--- config.mk ---
export PLATFORM = ihp-sg13g2
export DESIGN_NAME = mem_port_arbiter_flat
export DESIGN_NICKNAME = d
export VERILOG_FILES = /design/src/rtl/mem_port_arbiter_pkg.sv /design/src/rtl/mem_port_arbiter_if.sv /design/src/rtl/mem_port_arbiter_rr_pick.sv /design/src/rtl/mem_port_arbiter.sv /design/src/flat_wrapper.sv
export SDC_FILE = /design/constraint.sdc
export NUM_CORES = 1
export LEC_CHECK = 0
export ABC_CLOCK_PERIOD_IN_PS = 1600
export BUFFER_PORTS_ARGS = -buffer_cell sg13g2_buf_1
export CAP_MARGIN = 40
export CORE_UTILIZATION = 24
export CTS_BUF_LIST = sg13g2_buf_8
export DETAILED_ROUTE_END_ITERATION = 12
export HOLD_SLACK_MARGIN = 0.05
export RECOVER_POWER = 25
export SYNTH_ARGS = -nofsm -noshare
export SYNTH_HDL_FRONTEND = slang
export SYNTH_SLANG_ARGS = --single-unit
--- constraint.sdc ---
create_clock -name clk -period 1.6 [get_ports clk]
set_input_delay 0.08 -clock clk [delete_from_list [all_inputs] [get_ports clk]]
set_output_delay 0.08 -clock clk [all_outputs]
set_load 0.01 [all_outputs]
--- src/rtl/mem_port_arbiter_pkg.sv ---
// Shared types and defaults for mem_port_arbiter and its picker.
package mem_arb_pkg;

  localparam int unsigned NCORES_DEF = 4;
  localparam int unsigned LD_LAT_DEF = 2;
  localparam int unsigned AW_DEF     = 16;
  localparam int unsigned DW_DEF     = 16;
  localparam int unsigned CIDW       = $clog2(NCORES_DEF);

  // One stage of the in-flight load tracker.
  typedef struct packed {
    logic            valid;
    logic [CIDW-1:0] core;
  } ld_tag_t;

  typedef enum logic [1:0] {
    OP_NONE,
    OP_LD,
    OP_ST
  } op_t;

endpackage

--- src/rtl/mem_port_arbiter_if.sv ---
// Core-side request/grant/response bus plus the memory-side strobes.
interface mem_port_arbiter_if
  import mem_arb_pkg::*;
#(
  parameter int unsigned NCORES = NCORES_DEF,
  parameter int unsigned AW     = AW_DEF,
  parameter int unsigned DW     = DW_DEF
);

  logic [NCORES-1:0]    req_ld;
  logic [NCORES-1:0]    req_st;
  logic [NCORES*AW-1:0] ld_addr;
  logic [NCORES*AW-1:0] st_addr;
  logic [NCORES*DW-1:0] st_data;
  logic [NCORES-1:0]    gnt_ld;
  logic [NCORES-1:0]    gnt_st;
  logic                 mem_ld_en;
  logic [AW-1:0]        mem_ld_addr;
  logic                 mem_st_en;
  logic [AW-1:0]        mem_st_addr;
  logic [DW-1:0]        mem_st_data;
  logic [DW-1:0]        mem_ld_data;
  logic [NCORES-1:0]    rsp_valid;
  logic [DW-1:0]        rsp_data;

  modport slave (
    input  req_ld, req_st, ld_addr, st_addr, st_data, mem_ld_data,
    output gnt_ld, gnt_st, mem_ld_en, mem_ld_addr, mem_st_en,
           mem_st_addr, mem_st_data, rsp_valid, rsp_data
  );

  modport master (
    output req_ld, req_st, ld_addr, st_addr, st_data, mem_ld_data,
    input  gnt_ld, gnt_st, mem_ld_en, mem_ld_addr, mem_st_en,
           mem_st_addr, mem_st_data, rsp_valid, rsp_data
  );

endinterface

--- src/rtl/mem_port_arbiter_rr_pick.sv ---
// N-way round-robin picker: first set request at or after ptr, wrapping.
module rr_pick #(
  parameter int unsigned N  = 4,
  parameter int unsigned IW = (N > 1) ? $clog2(N) : 1
) (
  input  logic [N-1:0]  req,
  input  logic [IW-1:0] ptr,
  output logic [N-1:0]  gnt_c,
  output logic [IW-1:0] idx_c,
  output logic          any_c
);

  // Scan N slots starting at ptr; the first hit wins.
  always_comb begin
    gnt_c = '0;
    idx_c = '0;
    any_c = 1'b0;
    for (int unsigned k = 0; k < N; k++) begin
      if (!any_c && req[(32'(ptr) + k) % N]) begin
        any_c                     = 1'b1;
        gnt_c[(32'(ptr) + k) % N] = 1'b1;
        idx_c                     = IW'((32'(ptr) + k) % N);
      end
    end
  end

endmodule

--- src/rtl/mem_port_arbiter.sv ---
// Round-robin arbiter sharing one memory load port and one store port among
// NCORES cores, with in-flight load tagging to route read data back.
// Optional macro MEM_ARB_STORE_FIRST_EN: any pending store beats all loads.
// NCORES must fit the package core-id width (CIDW).
module mem_port_arbiter
  import mem_arb_pkg::*;
#(
  parameter int unsigned NCORES = NCORES_DEF,
  parameter int unsigned LD_LAT = LD_LAT_DEF,
  parameter int unsigned AW     = AW_DEF,
  parameter int unsigned DW     = DW_DEF
) (
  input logic              clk,
  input logic              rst_n,
  mem_port_arbiter_if.slave bus
);

  logic [CIDW-1:0] rr_ptr_q, rr_ptr_d;
  logic            mem_ld_en_q, mem_ld_en_d;
  logic [AW-1:0]   mem_ld_addr_q, mem_ld_addr_d;
  logic [CIDW-1:0] ld_core_q, ld_core_d;
  logic            mem_st_en_q, mem_st_en_d;
  logic [AW-1:0]   mem_st_addr_q, mem_st_addr_d;
  logic [DW-1:0]   mem_st_data_q, mem_st_data_d;
  ld_tag_t         tag_q [LD_LAT];
  ld_tag_t         tag_d [LD_LAT];

  op_t               op;
  logic [CIDW-1:0]   win_idx;
  logic [NCORES-1:0] win_gnt;

`ifdef MEM_ARB_STORE_FIRST_EN
  logic [NCORES-1:0] st_gnt, ld_gnt;
  logic [CIDW-1:0]   st_idx, ld_idx;
  logic              st_any, ld_any;

  rr_pick #(.N(NCORES), .IW(CIDW)) u_pick_st (
    .req(bus.req_st), .ptr(rr_ptr_q), .gnt_c(st_gnt), .idx_c(st_idx), .any_c(st_any)
  );

  rr_pick #(.N(NCORES), .IW(CIDW)) u_pick_ld (
    .req(bus.req_ld), .ptr(rr_ptr_q), .gnt_c(ld_gnt), .idx_c(ld_idx), .any_c(ld_any)
  );

  // Store class first; loads only when no store is pending anywhere.
  always_comb begin
    op      = OP_NONE;
    win_idx = '0;
    win_gnt = '0;
    if (st_any) begin
      op      = OP_ST;
      win_idx = st_idx;
      win_gnt = st_gnt;
    end else if (ld_any) begin
      op      = OP_LD;
      win_idx = ld_idx;
      win_gnt = ld_gnt;
    end
  end
`else
  logic [NCORES-1:0] any_req, any_gnt;
  logic [CIDW-1:0]   any_idx;
  logic              any_any;

  assign any_req = bus.req_ld | bus.req_st;

  rr_pick #(.N(NCORES), .IW(CIDW)) u_pick (
    .req(any_req), .ptr(rr_ptr_q), .gnt_c(any_gnt), .idx_c(any_idx), .any_c(any_any)
  );

  // One ring over cores; a core's store outranks its own load.
  always_comb begin
    op      = OP_NONE;
    win_idx = '0;
    win_gnt = '0;
    if (any_any) begin
      op      = (|(any_gnt & bus.req_st)) ? OP_ST : OP_LD;
      win_idx = any_idx;
      win_gnt = any_gnt;
    end
  end
`endif

  // Combinational grants for the requesting cores.
  always_comb begin
    bus.gnt_ld = (op == OP_LD) ? win_gnt : '0;
    bus.gnt_st = (op == OP_ST) ? win_gnt : '0;
  end

  // Next state: memory operands, pointer advance and load-tag shift.
  always_comb begin
    rr_ptr_d      = rr_ptr_q;
    mem_ld_en_d   = 1'b0;
    mem_ld_addr_d = mem_ld_addr_q;
    ld_core_d     = ld_core_q;
    mem_st_en_d   = 1'b0;
    mem_st_addr_d = mem_st_addr_q;
    mem_st_data_d = mem_st_data_q;
    case (op)
      OP_LD: begin
        mem_ld_en_d   = 1'b1;
        mem_ld_addr_d = bus.ld_addr[32'(win_idx)*AW +: AW];
        ld_core_d     = win_idx;
      end
      OP_ST: begin
        mem_st_en_d   = 1'b1;
        mem_st_addr_d = bus.st_addr[32'(win_idx)*AW +: AW];
        mem_st_data_d = bus.st_data[32'(win_idx)*DW +: DW];
      end
      default: ;
    endcase
    if (op != OP_NONE) begin
      rr_ptr_d = (win_idx == CIDW'(NCORES-1)) ? '0 : win_idx + CIDW'(1);
    end
    // Tag enters alongside the registered strobe, emerges with read data.
    tag_d[0] = '{valid: mem_ld_en_q, core: ld_core_q};
    for (int unsigned s = 1; s < LD_LAT; s++) begin
      tag_d[s] = tag_q[s-1];
    end
  end

  // State registers; reset clears strobes and the in-flight tracker at once.
  always_ff @(posedge clk or negedge rst_n) begin
    if (!rst_n) begin
      rr_ptr_q      <= '0;
      mem_ld_en_q   <= 1'b0;
      mem_ld_addr_q <= '0;
      ld_core_q     <= '0;
      mem_st_en_q   <= 1'b0;
      mem_st_addr_q <= '0;
      mem_st_data_q <= '0;
      for (int unsigned s = 0; s < LD_LAT; s++) begin
        tag_q[s] <= '0;
      end
    end else begin
      rr_ptr_q      <= rr_ptr_d;
      mem_ld_en_q   <= mem_ld_en_d;
      mem_ld_addr_q <= mem_ld_addr_d;
      ld_core_q     <= ld_core_d;
      mem_st_en_q   <= mem_st_en_d;
      mem_st_addr_q <= mem_st_addr_d;
      mem_st_data_q <= mem_st_data_d;
      tag_q         <= tag_d;
    end
  end

  assign bus.mem_ld_en   = mem_ld_en_q;
  assign bus.mem_ld_addr = mem_ld_addr_q;
  assign bus.mem_st_en   = mem_st_en_q;
  assign bus.mem_st_addr = mem_st_addr_q;
  assign bus.mem_st_data = mem_st_data_q;

  // Route the returning word to the core named by the emerging tag.
  always_comb begin
    bus.rsp_valid = '0;
    bus.rsp_data  = '0;
    if (tag_q[LD_LAT-1].valid) begin
      bus.rsp_valid[tag_q[LD_LAT-1].core] = 1'b1;
      bus.rsp_data                        = bus.mem_ld_data;
    end
  end

endmodule

--- src/flat_wrapper.sv ---
// flat-port wrapper written by rule: the top's interface ports become plain ports
module mem_port_arbiter_flat import mem_arb_pkg::*;
#(
  parameter int unsigned NCORES = NCORES_DEF,
  parameter int unsigned LD_LAT = LD_LAT_DEF,
  parameter int unsigned AW     = AW_DEF,
  parameter int unsigned DW     = DW_DEF
)
  (clk, rst_n, bus_req_ld, bus_req_st, bus_ld_addr, bus_st_addr, bus_st_data, bus_mem_ld_data, bus_gnt_ld, bus_gnt_st, bus_mem_ld_en, bus_mem_ld_addr, bus_mem_st_en, bus_mem_st_addr, bus_mem_st_data, bus_rsp_valid, bus_rsp_data);
  mem_port_arbiter_if #(.NCORES(NCORES), .AW(AW), .DW(DW)) bus_i ();
  input logic clk;
  input logic rst_n;
  input wire logic [$bits(bus_i.req_ld)-1:0] bus_req_ld;
  input wire logic [$bits(bus_i.req_st)-1:0] bus_req_st;
  input wire logic [$bits(bus_i.ld_addr)-1:0] bus_ld_addr;
  input wire logic [$bits(bus_i.st_addr)-1:0] bus_st_addr;
  input wire logic [$bits(bus_i.st_data)-1:0] bus_st_data;
  input wire logic [$bits(bus_i.mem_ld_data)-1:0] bus_mem_ld_data;
  output wire logic [$bits(bus_i.gnt_ld)-1:0] bus_gnt_ld;
  output wire logic [$bits(bus_i.gnt_st)-1:0] bus_gnt_st;
  output wire logic [$bits(bus_i.mem_ld_en)-1:0] bus_mem_ld_en;
  output wire logic [$bits(bus_i.mem_ld_addr)-1:0] bus_mem_ld_addr;
  output wire logic [$bits(bus_i.mem_st_en)-1:0] bus_mem_st_en;
  output wire logic [$bits(bus_i.mem_st_addr)-1:0] bus_mem_st_addr;
  output wire logic [$bits(bus_i.mem_st_data)-1:0] bus_mem_st_data;
  output wire logic [$bits(bus_i.rsp_valid)-1:0] bus_rsp_valid;
  output wire logic [$bits(bus_i.rsp_data)-1:0] bus_rsp_data;
  assign bus_i.req_ld = bus_req_ld;
  assign bus_i.req_st = bus_req_st;
  assign bus_i.ld_addr = bus_ld_addr;
  assign bus_i.st_addr = bus_st_addr;
  assign bus_i.st_data = bus_st_data;
  assign bus_i.mem_ld_data = bus_mem_ld_data;
  assign bus_gnt_ld = bus_i.gnt_ld;
  assign bus_gnt_st = bus_i.gnt_st;
  assign bus_mem_ld_en = bus_i.mem_ld_en;
  assign bus_mem_ld_addr = bus_i.mem_ld_addr;
  assign bus_mem_st_en = bus_i.mem_st_en;
  assign bus_mem_st_addr = bus_i.mem_st_addr;
  assign bus_mem_st_data = bus_i.mem_st_data;
  assign bus_rsp_valid = bus_i.rsp_valid;
  assign bus_rsp_data = bus_i.rsp_data;
  mem_port_arbiter #(.NCORES(NCORES), .LD_LAT(LD_LAT), .AW(AW), .DW(DW)) u_core (.clk(clk), .rst_n(rst_n), .bus(bus_i));
endmodule
; After elaboration in Yosys (flattened, before gate mapping)
; Index checks and enable logic that the tools add are counted.
[word_totals]
word_cells = 90
regBits = 60
output_inout_bits = 78
[classes]
n_eq_ne = 3
reduce_logical = 13
addsub = 4
muxes = 41
magnitude_cmp = 10
bitwise = 5
shifts = 3
[ops]
columns = op, n
row1 = $shiftx A64 B7 Y16, 3
row2 = $mux W4, 8
row3 = $mux W16, 1
row4 = $mux W2, 8
row5 = $or A4 B4 Y4, 4
row6 = $lt A2 B3 Y1 const B, 5
row7 = $mux W1, 15
row8 = $demux W1 S2, 5
row9 = $ge A2 B1 Y1 const B, 5
row10 = $bmux W1 S2, 4
row11 = $logic_and A1 B1 Y1, 8
row12 = $add A2 B1 Y2 const B, 2
row13 = $add A2 B2 Y2 const B, 2
row14 = $and A4 B4 Y4, 1
row15 = $eq A2 B2 Y1 const B, 2
row16 = $reduce_or A4 Y1, 1
row17 = $logic_not A1 Y1, 3
row18 = $eq A2 B1 Y1 const B, 1
row19 = $reduce_bool A2 Y1, 1

; Longest topological paths before layout
; Gate-level depths: netlist (run 1).
[logic_depth]
depth_word = 19
mapped_depth = 10
ltp_nobuf = 6

; By module
; From an unflattened synthesis (run 1), not the netlist that was laid out.
[hier_totals]
cells_unflattened = 469
area_unflattened_um2 = 7729.3
[by_module_without_submodules]
columns = module, seq_area_each_um2, instances, area_per_inst_um2, cells_each
row1 = mem_port_arbiter, 2939.3, 1, 7426.3, 438
row2 = rr_pick, 0.0, 1, 303.0, 31

; Worst setup path after synthesis (run 1)
; Ideal clock, no wire load.
[synth_path]
path_type = register to register
start = register u_core.rr_ptr_q[1]
end = register u_core.mem_ld_addr_q[0], in the netlist u_core.bus.mem_ld_addr[0]
arrival_time_ps = 1169
path_buffers = 4
period_less_slack_ps = 1287
required_ps = 1482
stages_incl_launch_ff = 11
slack_ps = 313
cell_sequence = dfrbpq_1 -> buf_8 -> nand2b_1 -> a21oi_1 -> o21ai_1 -> nand4_1 -> buf_4 -> or2_2 -> buf_8 -> buf_16 -> mux2_1
[synth_via]
elab_chain_cells = 17
elab_cells_between_ends = 59
[synth_lines]
columns = element, line_no
row1 = start: declaration, mem_port_arbiter.sv:18  ; logic [CIDW-1:0] rr_ptr_q, rr_ptr_d;
row2 = start signal: assignment, mem_port_arbiter.sv:136  ; rr_ptr_q <= rr_ptr_d;
row3 = "parallel branches: the longest is 17 deep, another holds $lt A2 B3 Y1", --
row4 = end signal: assignment, mem_port_arbiter.sv:138  ; mem_ld_addr_q <= mem_ld_addr_d;
row5 = end: declaration, mem_port_arbiter.sv:20  ; logic [AW-1:0] mem_ld_addr_q, mem_ld_addr_d;
; Several ways; the timed one is not identified. The select of a mux whose other input is x is not followed.
; A chain may end at the register's enable or synchronous reset.

; Final worst setup path (run 1)
[layout_path]
start = register u_core.rr_ptr_q[0]
end = register u_core.mem_st_data_q[12], in the netlist u_core.bus.mem_st_data[12]
[layout_via]
elab_chain_cells = 17
elab_cells_between_ends = 59
[layout_lines]
columns = element, line_no
row1 = "parallel branches: the longest is 17 deep, another holds $lt A2 B3 Y1", --
row2 = end signal: assignment, mem_port_arbiter.sv:142  ; mem_st_data_q <= mem_st_data_d;
row3 = end: declaration, mem_port_arbiter.sv:24  ; logic [DW-1:0] mem_st_data_q, mem_st_data_d;
; Several ways; the timed one is not identified. The select of a mux whose other input is x is not followed.

==> impl_results.md, run 1 <==
* Htree depth at 4
* Least-Margin Pin Slew at 0.287 ns
* Root Driver: buf_8
* Cell-internal power at around 6.7 mW
* Remaining global-route overflow at 0
* DR vias at between 3000 and 4000
* Pwr dens at around 960 nW/µm²
* WHS at ~0.18 ns
* Total Wirelength at 19800 µm
* Maximum VDD drop at 5800 µV
* YS warnings at 1
* # IOs at between 200 and 300
* Std cell rows at 44
* CP Max Fanout at 8
* Net Sw Frac at 27.2%
* R2R cell count at 9
* Slowest stage delay, CP at 0.22 ns
* Max-fanout violation count at 1
* Well Taps at 0
* CP Depth at 9
* Number of global-route vias before repair at 3702
* Simple-Gate Fraction of Synth Area at 7.56%
* Main combinational cell family by area after synthesis: multiplexers
* HPWL Detailed at 17300 µm
* Setup violators final at 0
* Antenna Nets Post-Route at 0
* Period minus WS final at roughly 1.5 ns
* Total track usage at 6.34%
* Clock slew at reported path FFs at 0.03 ns
* CP Capture Type: register
* Max-slew headroom at 88.5%
* Die Area at 41300 µm²
* Placed Cells at 582
* Diodes inserted at 0
* DRC at 0
* RePlAce Congestion at 0.637
* Crit path cell chain: buf_1, nand2b_1, a21oi_1, o21ai_1, nand4_1, buf_4, buf_2, buf_1, mux2_1
* WP buf/inv at 4
* Fmax at 681 MHz
* CTS tree: built
* Crit-path slowest cell: dfrbpq_2
* Cells after Synth at ~270
* Final nets at a little over 800
* Synth area leader: dfrbpq_1
* Initial core utilization at 24.3%
* Register share of total power at 37.2%
* DR WL/cell at 32.7 µm
* Switching pwr at between 2 and 2.5 mW
* Syn Area/Cell at about 25 µm²
* Post-Syn Area at about 6800 µm²
* 1st-iter DRT viols at about 140
* Clock share of power at 13.5%
* Global-route wire length before repair at ~29000 µm
* Compound-Gate Fraction of Synth Area at between 2 and 3%
* Max cap viols at 0
* CTS sink cnt at 60
* Antenna violations before repair at 0
* Xor and xnor area share after synthesis at 0%
* Clk Latency, worst-skew pair at 0.22 ns
* Max Transition Viols Final at 0
* CTS buffer count at 17
* Vias per cell at 5.43
* Seq/Total Area, Yosys at 43.3%
* Largest net degree at the start of global routing at 17
* Final period utilization at 91.8%
* Die X at 203 µm
* Register bit total from synthesis at 60
* Worst Hold Class: in -> async
* Largest cells by area after synthesis: dfrbpq_1 43%, mux4_1 27%, mux2_1 13%
* Mux share of post-synthesis cell area at 40.0%
* Status: finished with violations
* Syn nets at 485
* Pwr Total at 9.15 mW
* Port Buf Inserts at 295
* Unique masters post-synth at 26
* Layout Utilization at 34.0%
* Die Y at between 200 and 250 µm
* Drt pass-1 iters at 5
* Failing checks: fanout limit
* Clock skew at 0.00379 ns
* Setup CP Type: reg -> reg
* Fraction of layout cells with a size suffix above 1 at 7.59%
* Leak pwr at 1210 nW
* Yosys top cell area share at 43.3%
* Syn-to-layout area delta at 39.8%
* Critical Path RT at 1.70 ns
* Core area at around 28000 µm²
* Worst Path Arrival at 1.57 ns
* Unrepaired setup endpoints after global routing: no
* Non-filler instance count after layout at slightly above 600
* Fin. Hold Viols at 0
* Startpoint Class: register
* Critical path's top delay family: buffers and inverters
* Clock buffer depth at 2
* Combinational power share at roughly 50%
* Cell mode on critical path: buf_1
## worst paths after layout
kind	endpoint	slack, ns	startpoint
worst max register to register	u_core.bus.mem_st_data[12]$_DFFE_PN0P_	0.13	u_core.rr_ptr_q[0]$_DFFE_PN0P_
min in group clk	u_core.rr_ptr_q[1]$_DFFE_PN0P_	0.18	bus_req_ld[2]
worst min-delay path	u_core.bus.mem_st_data[12]$_DFFE_PN0P_	0.18	rst_n
worst max-delay path	u_core.bus.mem_st_data[12]$_DFFE_PN0P_	0.13	u_core.rr_ptr_q[0]$_DFFE_PN0P_
worst min register to register	u_core.tag_q[2]$_DFF_PN0_	0.19	u_core.tag_d[2]$_DFF_PN0_
max in group asynchronous	u_core.bus.mem_st_addr[11]$_DFFE_PN0P_	0.79	rst_n
## metal layers
| layer | vias up | track usage [%] | wire, µm |
|---|---|---|---|
| Metal5 | - | 0 | 11 |
| Metal4 | 5 | 0 | 98 |
| Metal2 | 1456 | 14.0 | 9430 |
| Metal1 | 1798 | - | - |
| Metal3 | 29 | 11.5 | 10300 |
## placed cells by master, fill, tap and decap left out, types with 5 or more instances in the layout
| cell | instances |
|---|---|
| buf_1 | 319 |
| and2_1 | 18 |
| inv_1 | 16 |
| mux4_1 | 48 |
| mux2_1 | 49 |
| a21oi_1 | 7 |
| nor2_1 | 11 |
| nor3_1 | 5 |
| or4_1 | 5 |
| o21ai_1 | 9 |
| buf_2 | 10 |
| buf_4 | 9 |
| buf_8 | 21 |
| dfrbpq_1 | 58 |
## state kept, by name, indices dropped and copies added, names as in the netlist
| signal | count |
|---|---|
| u_core.bus.mem_ld_addr | 16 |
| u_core.bus.mem_st_addr | 16 |
| u_core.tag_q | 3 |
| u_core.tag_d | 3 |
| u_core.rr_ptr_q | 2 |
| u_core.bus.mem_st_data | 16 |
| u_core.ld_core_q | 2 |
| u_core.bus.mem_ld_en | 1 |
| u_core.bus.mem_st_en | 1 |
## cells by family (layout without fill, tap and decap cells)
kind of cell           Yosys count  count (layout)
multiplexers                    97              97
flip-flops                      60              60
AND/OR/NAND/NOR                 53              53
buffers and inverters           37             376
AO/OA/AOI/OAI                   20              20
## area by class of cell
cell class	count	area, µm²
Clock inverter	4	21.8
Fill cell	1813	18400
Clock buffer	17	401
Multi-Input combinational cell	170	3430
Timing Repair Buffer	342	2630
Sequential cell	60	2940
Inverter	13	72.6
## through the flow
stage,setup TNS (ns),instance area [µm²],setup slack [ns]
finish,0,9500,0.132
global route,0,9500,0.00697
CTS,0,9470,0.0333
detailed placement,-0.434,9050,-0.0569
global placement,0,9040,0.110
floorplan,0,6790,0.313
## synthesized netlist by cell type
cell type,instances
buf_8,6
or2_1,4
nor2_1,11
or3_1,1
buf_1,3
nor3_2,1
buf_16,1
nor3_1,5
and3_1,2
inv_1,12
dfrbpq_1,60
nand3_1,1
buf_4,5
a21oi_1,7
or4_1,5
nand2b_1,1
a22oi_1,4
nor4_1,2
or2_2,1
o21ai_1,9
mux4_1,48
mux2_1,49
buf_2,9
and2_1,18
nand4_1,1
inv_2,1
## what timing repair did
item / 4_1_cts / 5_1_grt
hold buffers: 0 / 0
endpoints found under the hold margin: 0 / 0
gates resized for setup: 0 / 8
setup buffers: 0 / 3
endpoints found under the setup margin: 0 / 14
## power by group through the flow
stage / Sequential [mW] / Clock [mW] / Combinational, mW
detailed placement: 3.43 / 0 / 4.54
global route: 3.48 / 1.33 / 4.85
global placement: 3.43 / 0 / 4.50
CTS: 3.42 / 1.27 / 4.55
floorplan: 3.50 / 0 / 3.34
finish: 3.41 / 1.23 / 4.51
Note: power is estimated with default switching activity, not from simulation.
==> run 2, diff against run 1 <==
Settings changed: CELL_PAD_IN_SITES_DETAIL_PLACEMENT set to 0, CELL_PAD_IN_SITES_GLOBAL_PLACEMENT set to 1, PLACE_DENSITY_LB_ADDON set to 0.1, SYNTH_HIERARCHICAL set to 1.
==> impl_results.md, run 2 <==
* Status: finished with violations (unchanged)
* Failing checks: fanout limit (unchanged)
* Startpoint Class: register (unchanged)
* CP Max Fanout at 6 (was 8)
* Setup violators final at 0 (unchanged)
* Crit-path slowest cell: dfrbpq_2 (unchanged)
* HPWL Detailed at 22000 µm (was 17300 µm)
* Well Taps at 0 (unchanged)
* Metal2 Use GR at 17.5% (was 14.0%)
* Largest net degree at the start of global routing at 17 (unchanged)
* Post-Syn Area at 7730 µm² (was 6790 µm²)
* Most frequent cells in the layout: 344 x buf_1, 143 x nor2_1, 58 x dfrbpq_1, 53 x a21o_1, 50 x mux2_1 (was 319 x buf_1, 58 x dfrbpq_1, 49 x mux2_1, 48 x mux4_1, 21 x buf_8)
* Root Driver: buf_8 (unchanged)
* CTS tree: built (unchanged)
* Register bit total from synthesis at 60 (unchanged)
* WP buf/inv at 5 (was 4)
* Die X at 214 µm (was 203 µm)
* Fmax at 633 MHz (was 681 MHz)
* Total Wirelength at 25900 µm (was 19800 µm)
* # IOs at 296 (unchanged)
* Seq/Total Area, Yosys at 38.0% (was 43.3%)
* Synth area leader: dfrbpq_1 (unchanged)
* Max cap viols at 0 (unchanged)
* Fin. Hold Viols at 0 (unchanged)
* Port Buf Inserts at 295 (unchanged)
* Cells after Synth at 469 (was 267)
* Die Area at 46000 µm² (was 41300 µm²)
* Remaining global-route overflow at 0 (unchanged)
* Yosys top cell area share at 38.0% (was 43.3%)
* Period minus WS final at 1.58 ns (was 1.47 ns)
* Antenna Nets Post-Route at 0 (unchanged)
* Slowest stage delay, CP at 0.20 ns (was 0.22 ns)
* Unique masters post-synth at 29 (was 26)
* Largest cells by area after synthesis: dfrbpq_1 38%, nor2_1 14%, mux2_1 12% (was dfrbpq_1 43%, mux4_1 27%, mux2_1 13%)
* Leak pwr at 1340 nW (was 1210 nW)
* Worst Hold Class: in -> reg (was in -> async)
* CTS sink cnt at 60 (unchanged)
* Fillers at 2169 (was 1813)
* Syn-to-layout area delta at 44.7% (was 39.8%)
* CP Capture Type: output port (was register)
* Final period utilization at 98.7% (was 91.8%)
* Std cell rows at 47 (was 44)
* Cell mode on critical path: buf_1 (unchanged)
* Crit path cell chain: buf_1, buf_1, nor2b_1, o21ai_1, a21oi_2, a22oi_1, nand3_1, buf_2, inv_2, and2_1, buf_1 (was buf_1, nand2b_1, a21oi_1, o21ai_1, nand4_1, buf_4, buf_2, buf_1, mux2_1)
* Final instance area at 11200 µm² (was 9500 µm²)
* RePlAce Congestion at 0.595 (was 0.637)
* WHS at 0.114 ns (was 0.180 ns)
* Diodes inserted at 0 (unchanged)
* R2R setup slack at 0.06 ns (was 0.13 ns)
* Vias per cell at 5.28 (was 5.43)
* DRC at 0 (unchanged)
* Global-route wire length before repair at 37100 µm (was 28700 µm)
* Least-Margin Pin Slew at 0.237 ns (was 0.287 ns)
* Drt pass-1 iters at 4 (was 5)
* Top post-synthesis cells by count: 147 x nor2_1, 60 x dfrbpq_1, 53 x a21o_1 (was 60 x dfrbpq_1, 49 x mux2_1, 48 x mux4_1)
* Initial core utilization at 24.3% (about the same)
* GRT busiest layer: Metal2 (unchanged)
* Register area at 2940 µm² (unchanged)
* Htree depth at 4 (unchanged)
* Clock slew at reported path FFs at 0.03 ns (about the same)
* Die Y at 214 µm (was 203 µm)
* 1st-iter DRT viols at 159 (was 139)
* Core area at 31800 µm² (was 27900 µm²)
* Max-slew headroom at 90.5% (was 88.5%)
* DR WL/cell at 30.4 µm (was 32.7 µm)
* Max Transition Viols Final at 0 (unchanged)
* Grt Metal4 use at 0% (unchanged)
* Unrepaired setup endpoints after global routing: yes (was no)
* CTS buffer count at 17 (unchanged)
* Metal3 Usage GRT at 12.2% (was 11.5%)
* Pwr dens at 917 nW/µm² (was 963 nW/µm²)
* Clock skew at 0.00253 ns (was 0.00379 ns)
* DR vias at 4501 (was 3288)
* Area of the multi-input gates at 4260 µm² (was 3430 µm²)
* Critical Path RT at 1.52 ns (was 1.70 ns)
* Cell with the most instances after synthesis: nor2_1 (was dfrbpq_1)
* Ys flop type: dfrbpq_1 (unchanged)
* Syn Area/Cell at 16.5 µm² (was 25.4 µm²)
* Clock buffer depth at 2 (unchanged)
* Number of global-route vias before repair at 4989 (was 3702)
* Maximum VDD drop at 14100 µV (was 5800 µV)
* # hold bufs at CTS at 0 (unchanged)
* Most common cell after layout, fill and taps aside: buf_1 (unchanged)
* Syn nets at 687 (was 485)
* Fraction of layout cells with a size suffix above 1 at 15.6% (was 7.59%)
* Total track usage at 7.31% (was 6.34%)
* Final nets at 1069 (was 822)
* DP Area at 10200 µm² (was 9050 µm²)
* Max-fanout violation count at 1 (unchanged)
* Final TNS setup at 0 ns (unchanged)
* Antenna violations before repair at 0 (unchanged)
* Clk Latency, worst-skew pair at 0.23 ns (was 0.22 ns)
* Worst Path Arrival at 1.50 ns (was 1.57 ns)
* Critical path's top delay family: buffers and inverters (unchanged)
* YS warnings at 5 (was 1)
* Setup CP Type: reg -> out (was reg -> reg)
## run 2: cell count changes after synthesis, moves of 4 or more
cell     change
or4_1        -5
buf_4        +8
nor4_2      +30
nor4_1      +16
nor3_1       -5
inv_1        -6
nor2_1     +136
nor2b_1      +4
o21ai_1      -5
nand2_1      +4
mux4_1      -48
a21o_1      +53
and2_1       +7
## run 2: final timing paths
path,startpoint,end,cells past startpoint
worst max-delay path,u_core/rr_ptr_q[1]$_DFFE_PN0P_,bus_gnt_ld[2],11
worst min-delay path,bus_ld_addr[16],u_core/bus.mem_ld_addr[0]$_DFFE_PN0P_,4
worst max register to register,u_core/rr_ptr_q[1]$_DFFE_PN0P_,u_core/bus.mem_st_data[12]$_DFFE_PN0P_,10
worst min register to register,u_core/tag_d[1]$_DFF_PN0_,u_core/tag_q[1]$_DFF_PN0_,0
max in group asynchronous,rst_n,u_core/bus.mem_st_addr[9]$_DFFE_PN0P_,3
min in group asynchronous,rst_n,u_core/bus.mem_st_data[1]$_DFFE_PN0P_,1
## run 2: metrics by stage
stage               utilization, %  total power [mW]  instances  setup WS (ns)
finish                        35.2              10.3        853         0.0203
global route                  35.2              11.0        853         -0.133
CTS                           33.8              9.91        842        0.00199
detailed placement            32.0              8.52        810         -0.112
global placement              32.0              8.50        810         -0.100
floorplan                        -              6.83        469          0.242
## run 2: metal layers
layer / up-vias / share of wire [%] / routed length, µm
Metal2: 2034 / 52 / 13400
Metal4: 0 / 1.5 / 394
Metal1: 2423 / - / -
Metal3: 44 / 47 / 12100
Metal5: - / 0 / 0
## run 2: cell type report
cell class | count | area share, %
Clock inverter | 4 | 0.195
Sequential cell | 60 | 26.3
Inverter | 9 | 0.584
Timing Repair Buffer | 402 | 31.2
Clock buffer | 17 | 3.58
Multi-Input combinational cell | 361 | 38.1
## run 2: power breakdown
part / total [mW] / switching, mW / internal [mW]
combinational: 5.63 / 2.61 / 3.02
clock: 1.23 / 0.447 / 0.778
sequential: 3.40 / 0.242 / 3.16
## run 2: kinds of logic after synthesis
family / after synthesis / synth area share [%]
and+or+nand+nor: 241 / 30.3
DFF: 60 / 38.0
buffers and inverters: 48 / 9.01
AOI/OAI and AO/OA: 69 / 10.8
xor gates and xnor gates: 1 / 0.188
muxes: 50 / 11.7
## run 2: what timing repair did
item	4_1_cts	5_1_grt
hold endpoints to repair	0	0
pin swaps	6	21
setup endpoints to repair	18	49
setup buffers	11	11
resized for setup	17	49
## run 2: worst reg2reg max path: cells and delay by family (launching register included)
family | cells | stage delay (ns)
DFF | 1 | 0.20
buffers and inverters | 4 | 0.33
AOI/OAI and AO/OA | 5 | 0.76
and+or+nand+nor | 1 | 0.13
==> run 3, diff against run 2 <==
Settings changed: GPL_TIMING_DRIVEN set to 0.
==> impl_results.md, run 3 (synthesis results as in run 2) <==
* Status: finished with violations (unchanged)
* Failing checks: fanout limit, setup timing (was fanout limit)
* Period minus WS final at 1.72 ns (was 1.58 ns)
* CTS buffer count at 17 (unchanged)
* Cell mode on critical path: buf_8 (was buf_1)
* Max-fanout violation count at 1 (unchanged)
* Max Transition Viols Final at 0 (unchanged)
* Antenna Nets Post-Route at 0 (unchanged)
* Final instance area at 12800 µm² (was 11200 µm²)
* Final setup margin at -0.119 ns (was 0.0203 ns)
* Pwr dens at 984 nW/µm² (was 917 nW/µm²)
* R2R cell count at 15 (was 10)
* Number of global-route vias before repair at 5410 (was 4989)
* Root Driver: buf_8 (unchanged)
* Hold depth at 4 (unchanged)
* Net Sw Frac at 31.3% (was 32.1%)
* Least-Margin Pin Slew at 0.260 ns (was 0.237 ns)
* Clock slew at reported path FFs at 0.03 ns (about the same)
* Non-filler instance count after layout at 874 (was 853)
* CTS sink cnt at 60 (unchanged)
* Layout Utilization at 40.2% (was 35.2%)
* Final TNS setup at -3.95 ns (was 0 ns)
* Crit-path slowest cell: a221oi_1 (was dfrbpq_2)
* Core area at 31800 µm² (unchanged)
* Final period utilization at 107% (was 98.7%)
* Metal4 WL post-DR at 229 µm (was 394 µm)
* Clock buffer depth at 2 (unchanged)
* Combinational power share at 63.3% (was 54.9%)
* WHS at 0.107 ns (was 0.114 ns)
* Register share of total power at 26.8% (was 33.2%)
* Port Buf Inserts at 295 (unchanged)
* Fmax at 582 MHz (was 633 MHz)
* Switching pwr at 3.94 mW (was 3.30 mW)
* Max cap viols at 0 (unchanged)
* Most common cell after layout, fill and taps aside: buf_1 (unchanged)
* Worst Path Arrival at 1.83 ns (was 1.50 ns)
* Cell-internal power at 8.66 mW (was 6.96 mW)
* Die X at 214 µm (unchanged)
* Hold Startpoint: bus_st_addr[19] (was bus_ld_addr[16])
* Std cell rows at 47 (unchanged)
* Setup CP Type: reg -> reg (was reg -> out)
* Clk Latency, worst-skew pair at 0.23 ns (about the same)
* Diodes inserted at 0 (unchanged)
* Unrepaired setup endpoints after global routing: yes (unchanged)
* Remaining global-route overflow at 0 (unchanged)
* Syn-to-layout area delta at 65.6% (was 44.7%)
* Total Wirelength at 29400 µm (was 25900 µm)
* Placed Cells at 809 (was 810)
* Htree depth at 4 (unchanged)
* 1st-iter DRT viols at 160 (was 159)
* DR WL/cell at 33.6 µm (was 30.4 µm)
* HPWL Detailed at 24100 µm (was 22000 µm)
* Fin. Hold Viols at 0 (unchanged)
* Maximum VDD drop at 7590 µV (was 14100 µV)
* Die Area at 46000 µm² (unchanged)
* Leak pwr at 1270 nW (was 1340 nW)
* Critical Path RT at 1.71 ns (was 1.52 ns)
* Worst Hold Class: in -> reg (unchanged)
* Initial core utilization at 24.3% (unchanged)
* Global-route wire length before repair at 41800 µm (was 37100 µm)
* Vias per cell at 5.38 (was 5.28)
* Metal3 wire length at 14500 µm (was 12100 µm)
* Routed Metal2 length at 14700 µm (was 13400 µm)
* DR vias at 4703 (was 4501)
* CP Max Fanout at 8 (was 6)
* DP Area at 10200 µm² (about the same)
* Final nets at 1090 (was 1069)
* Total track usage at 8.36% (was 7.31%)
* Startpoint Class: register (unchanged)
* DRC at 0 (unchanged)
* # IOs at 296 (unchanged)
* R2R setup slack at -0.12 ns (was 0.06 ns)
* Clock skew at 0.00274 ns (was 0.00253 ns)
* Critical R2R Launch: u_core/rr_ptr_q[1]$_DFFE_PN0P_ (unchanged)
* Most frequent cells in the layout: 334 x buf_1, 97 x nor2_1, 58 x dfrbpq_1, 53 x a21o_1 (was 344 x buf_1, 143 x nor2_1, 58 x dfrbpq_1, 53 x a21o_1, 50 x mux2_1)
* Crit path cell chain: buf_8, buf_1, buf_1, o21ai_1, a221oi_1, buf_8, buf_2, or2_1, buf_8, buf_16, buf_8, buf_16, nor2_1, nor4_2, a21o_1 (was buf_1, buf_1, nor2b_1, o21ai_1, a21oi_2, a22oi_1, nand3_1, buf_2, inv_2, and2_1, buf_1)
* Max-slew headroom at 89.6% (was 90.5%)
* Setup violators final at 54 (was 0)
* Slowest stage delay, CP at 0.21 ns (was 0.20 ns)
* Clock share of power at 9.9% (was 12.0%)
* Well Taps at 0 (unchanged)
* RePlAce Congestion at 0.592 (was 0.595)
* CTS tree: built (unchanged)
* Crit path from: u_core/rr_ptr_q[1]$_DFFE_PN0P_ (unchanged)
* Largest net degree at the start of global routing at 17 (unchanged)
* Antenna violations before repair at 0 (unchanged)
* Fraction of layout cells with a size suffix above 1 at 24.6% (was 15.6%)
* Drt pass-1 iters at 4 (unchanged)
* Die Y at 214 µm (unchanged)
* CP Capture Type: register (was output port)
[run 3: worst paths after layout]
path	endpoint
setup / recovery	u_core/bus.mem_st_data[12]$_DFFE_PN0P_
hold / removal	u_core/bus.mem_st_addr[3]$_DFFE_PN0P_
setup reg to reg	u_core/bus.mem_st_data[12]$_DFFE_PN0P_
hold reg to reg	u_core/tag_q[1]$_DFF_PN0_
max in group asynchronous	u_core/bus.mem_st_addr[2]$_DFFE_PN0P_
min in group asynchronous	u_core/bus.mem_st_addr[3]$_DFFE_PN0P_
[run 3: final cells by class]
type                    instances  area [µm²]
inverters                       9        76.2
clock buffers                  17         401
multi-input cells             361        4490
plain buffers                  32         829
flip-flops and latches         60        2940
clock inverters                 4        21.8
repair buffers                391        4040
fillers                      2076       19000
[run 3: stage by stage]
stage | power, mW | worst slack [ns]
after floorplan | 6.83 | 0.242
after global placement | 8.36 | -0.349
after detailed placement | 8.72 | -0.752
after CTS | 12.4 | -0.141
after global routing | 13.4 | -0.242
final | 12.6 | -0.119
[run 3: repair_timing]
action                                  CTS  global route
pin swaps                                27            21
endpoints found under the setup margin   62            57
gates resized for setup                 206            44
setup buffers                            44            13
hold buffers                              0             0
endpoints found under the hold margin     0             0
gates cloned                              0             0
[run 3: power by group through the flow]
| stage | clock network (mW) | registers, mW | logic (mW) |
|---|---|---|---|
| after floorplan | 0 | 3.49 | 3.34 |
| after global placement | 0 | 3.39 | 4.97 |
| after detailed placement | 0 | 3.37 | 5.35 |
| after CTS | 1.29 | 3.37 | 7.71 |
| after global routing | 1.36 | 3.43 | 8.59 |
| final | 1.25 | 3.37 | 7.98 |
[run 3: worst max-delay path, delay by kind of cell (launching register included)]
family	cells	cell delay [ns]
DFF	1	0.19
buffers and inverters	9	0.74
AOI/OAI and AO/OA	3	0.37
and+or+nand+nor	3	0.30
[run 3: layer usage]
metal	vias to the layer above	GRT usage [%]	share of wire, %
Metal5	-	0	0
Metal4	0	0	0.78
Metal3	39	14.8	49
Metal2	2190	18.9	50
Metal1	2474	-	-
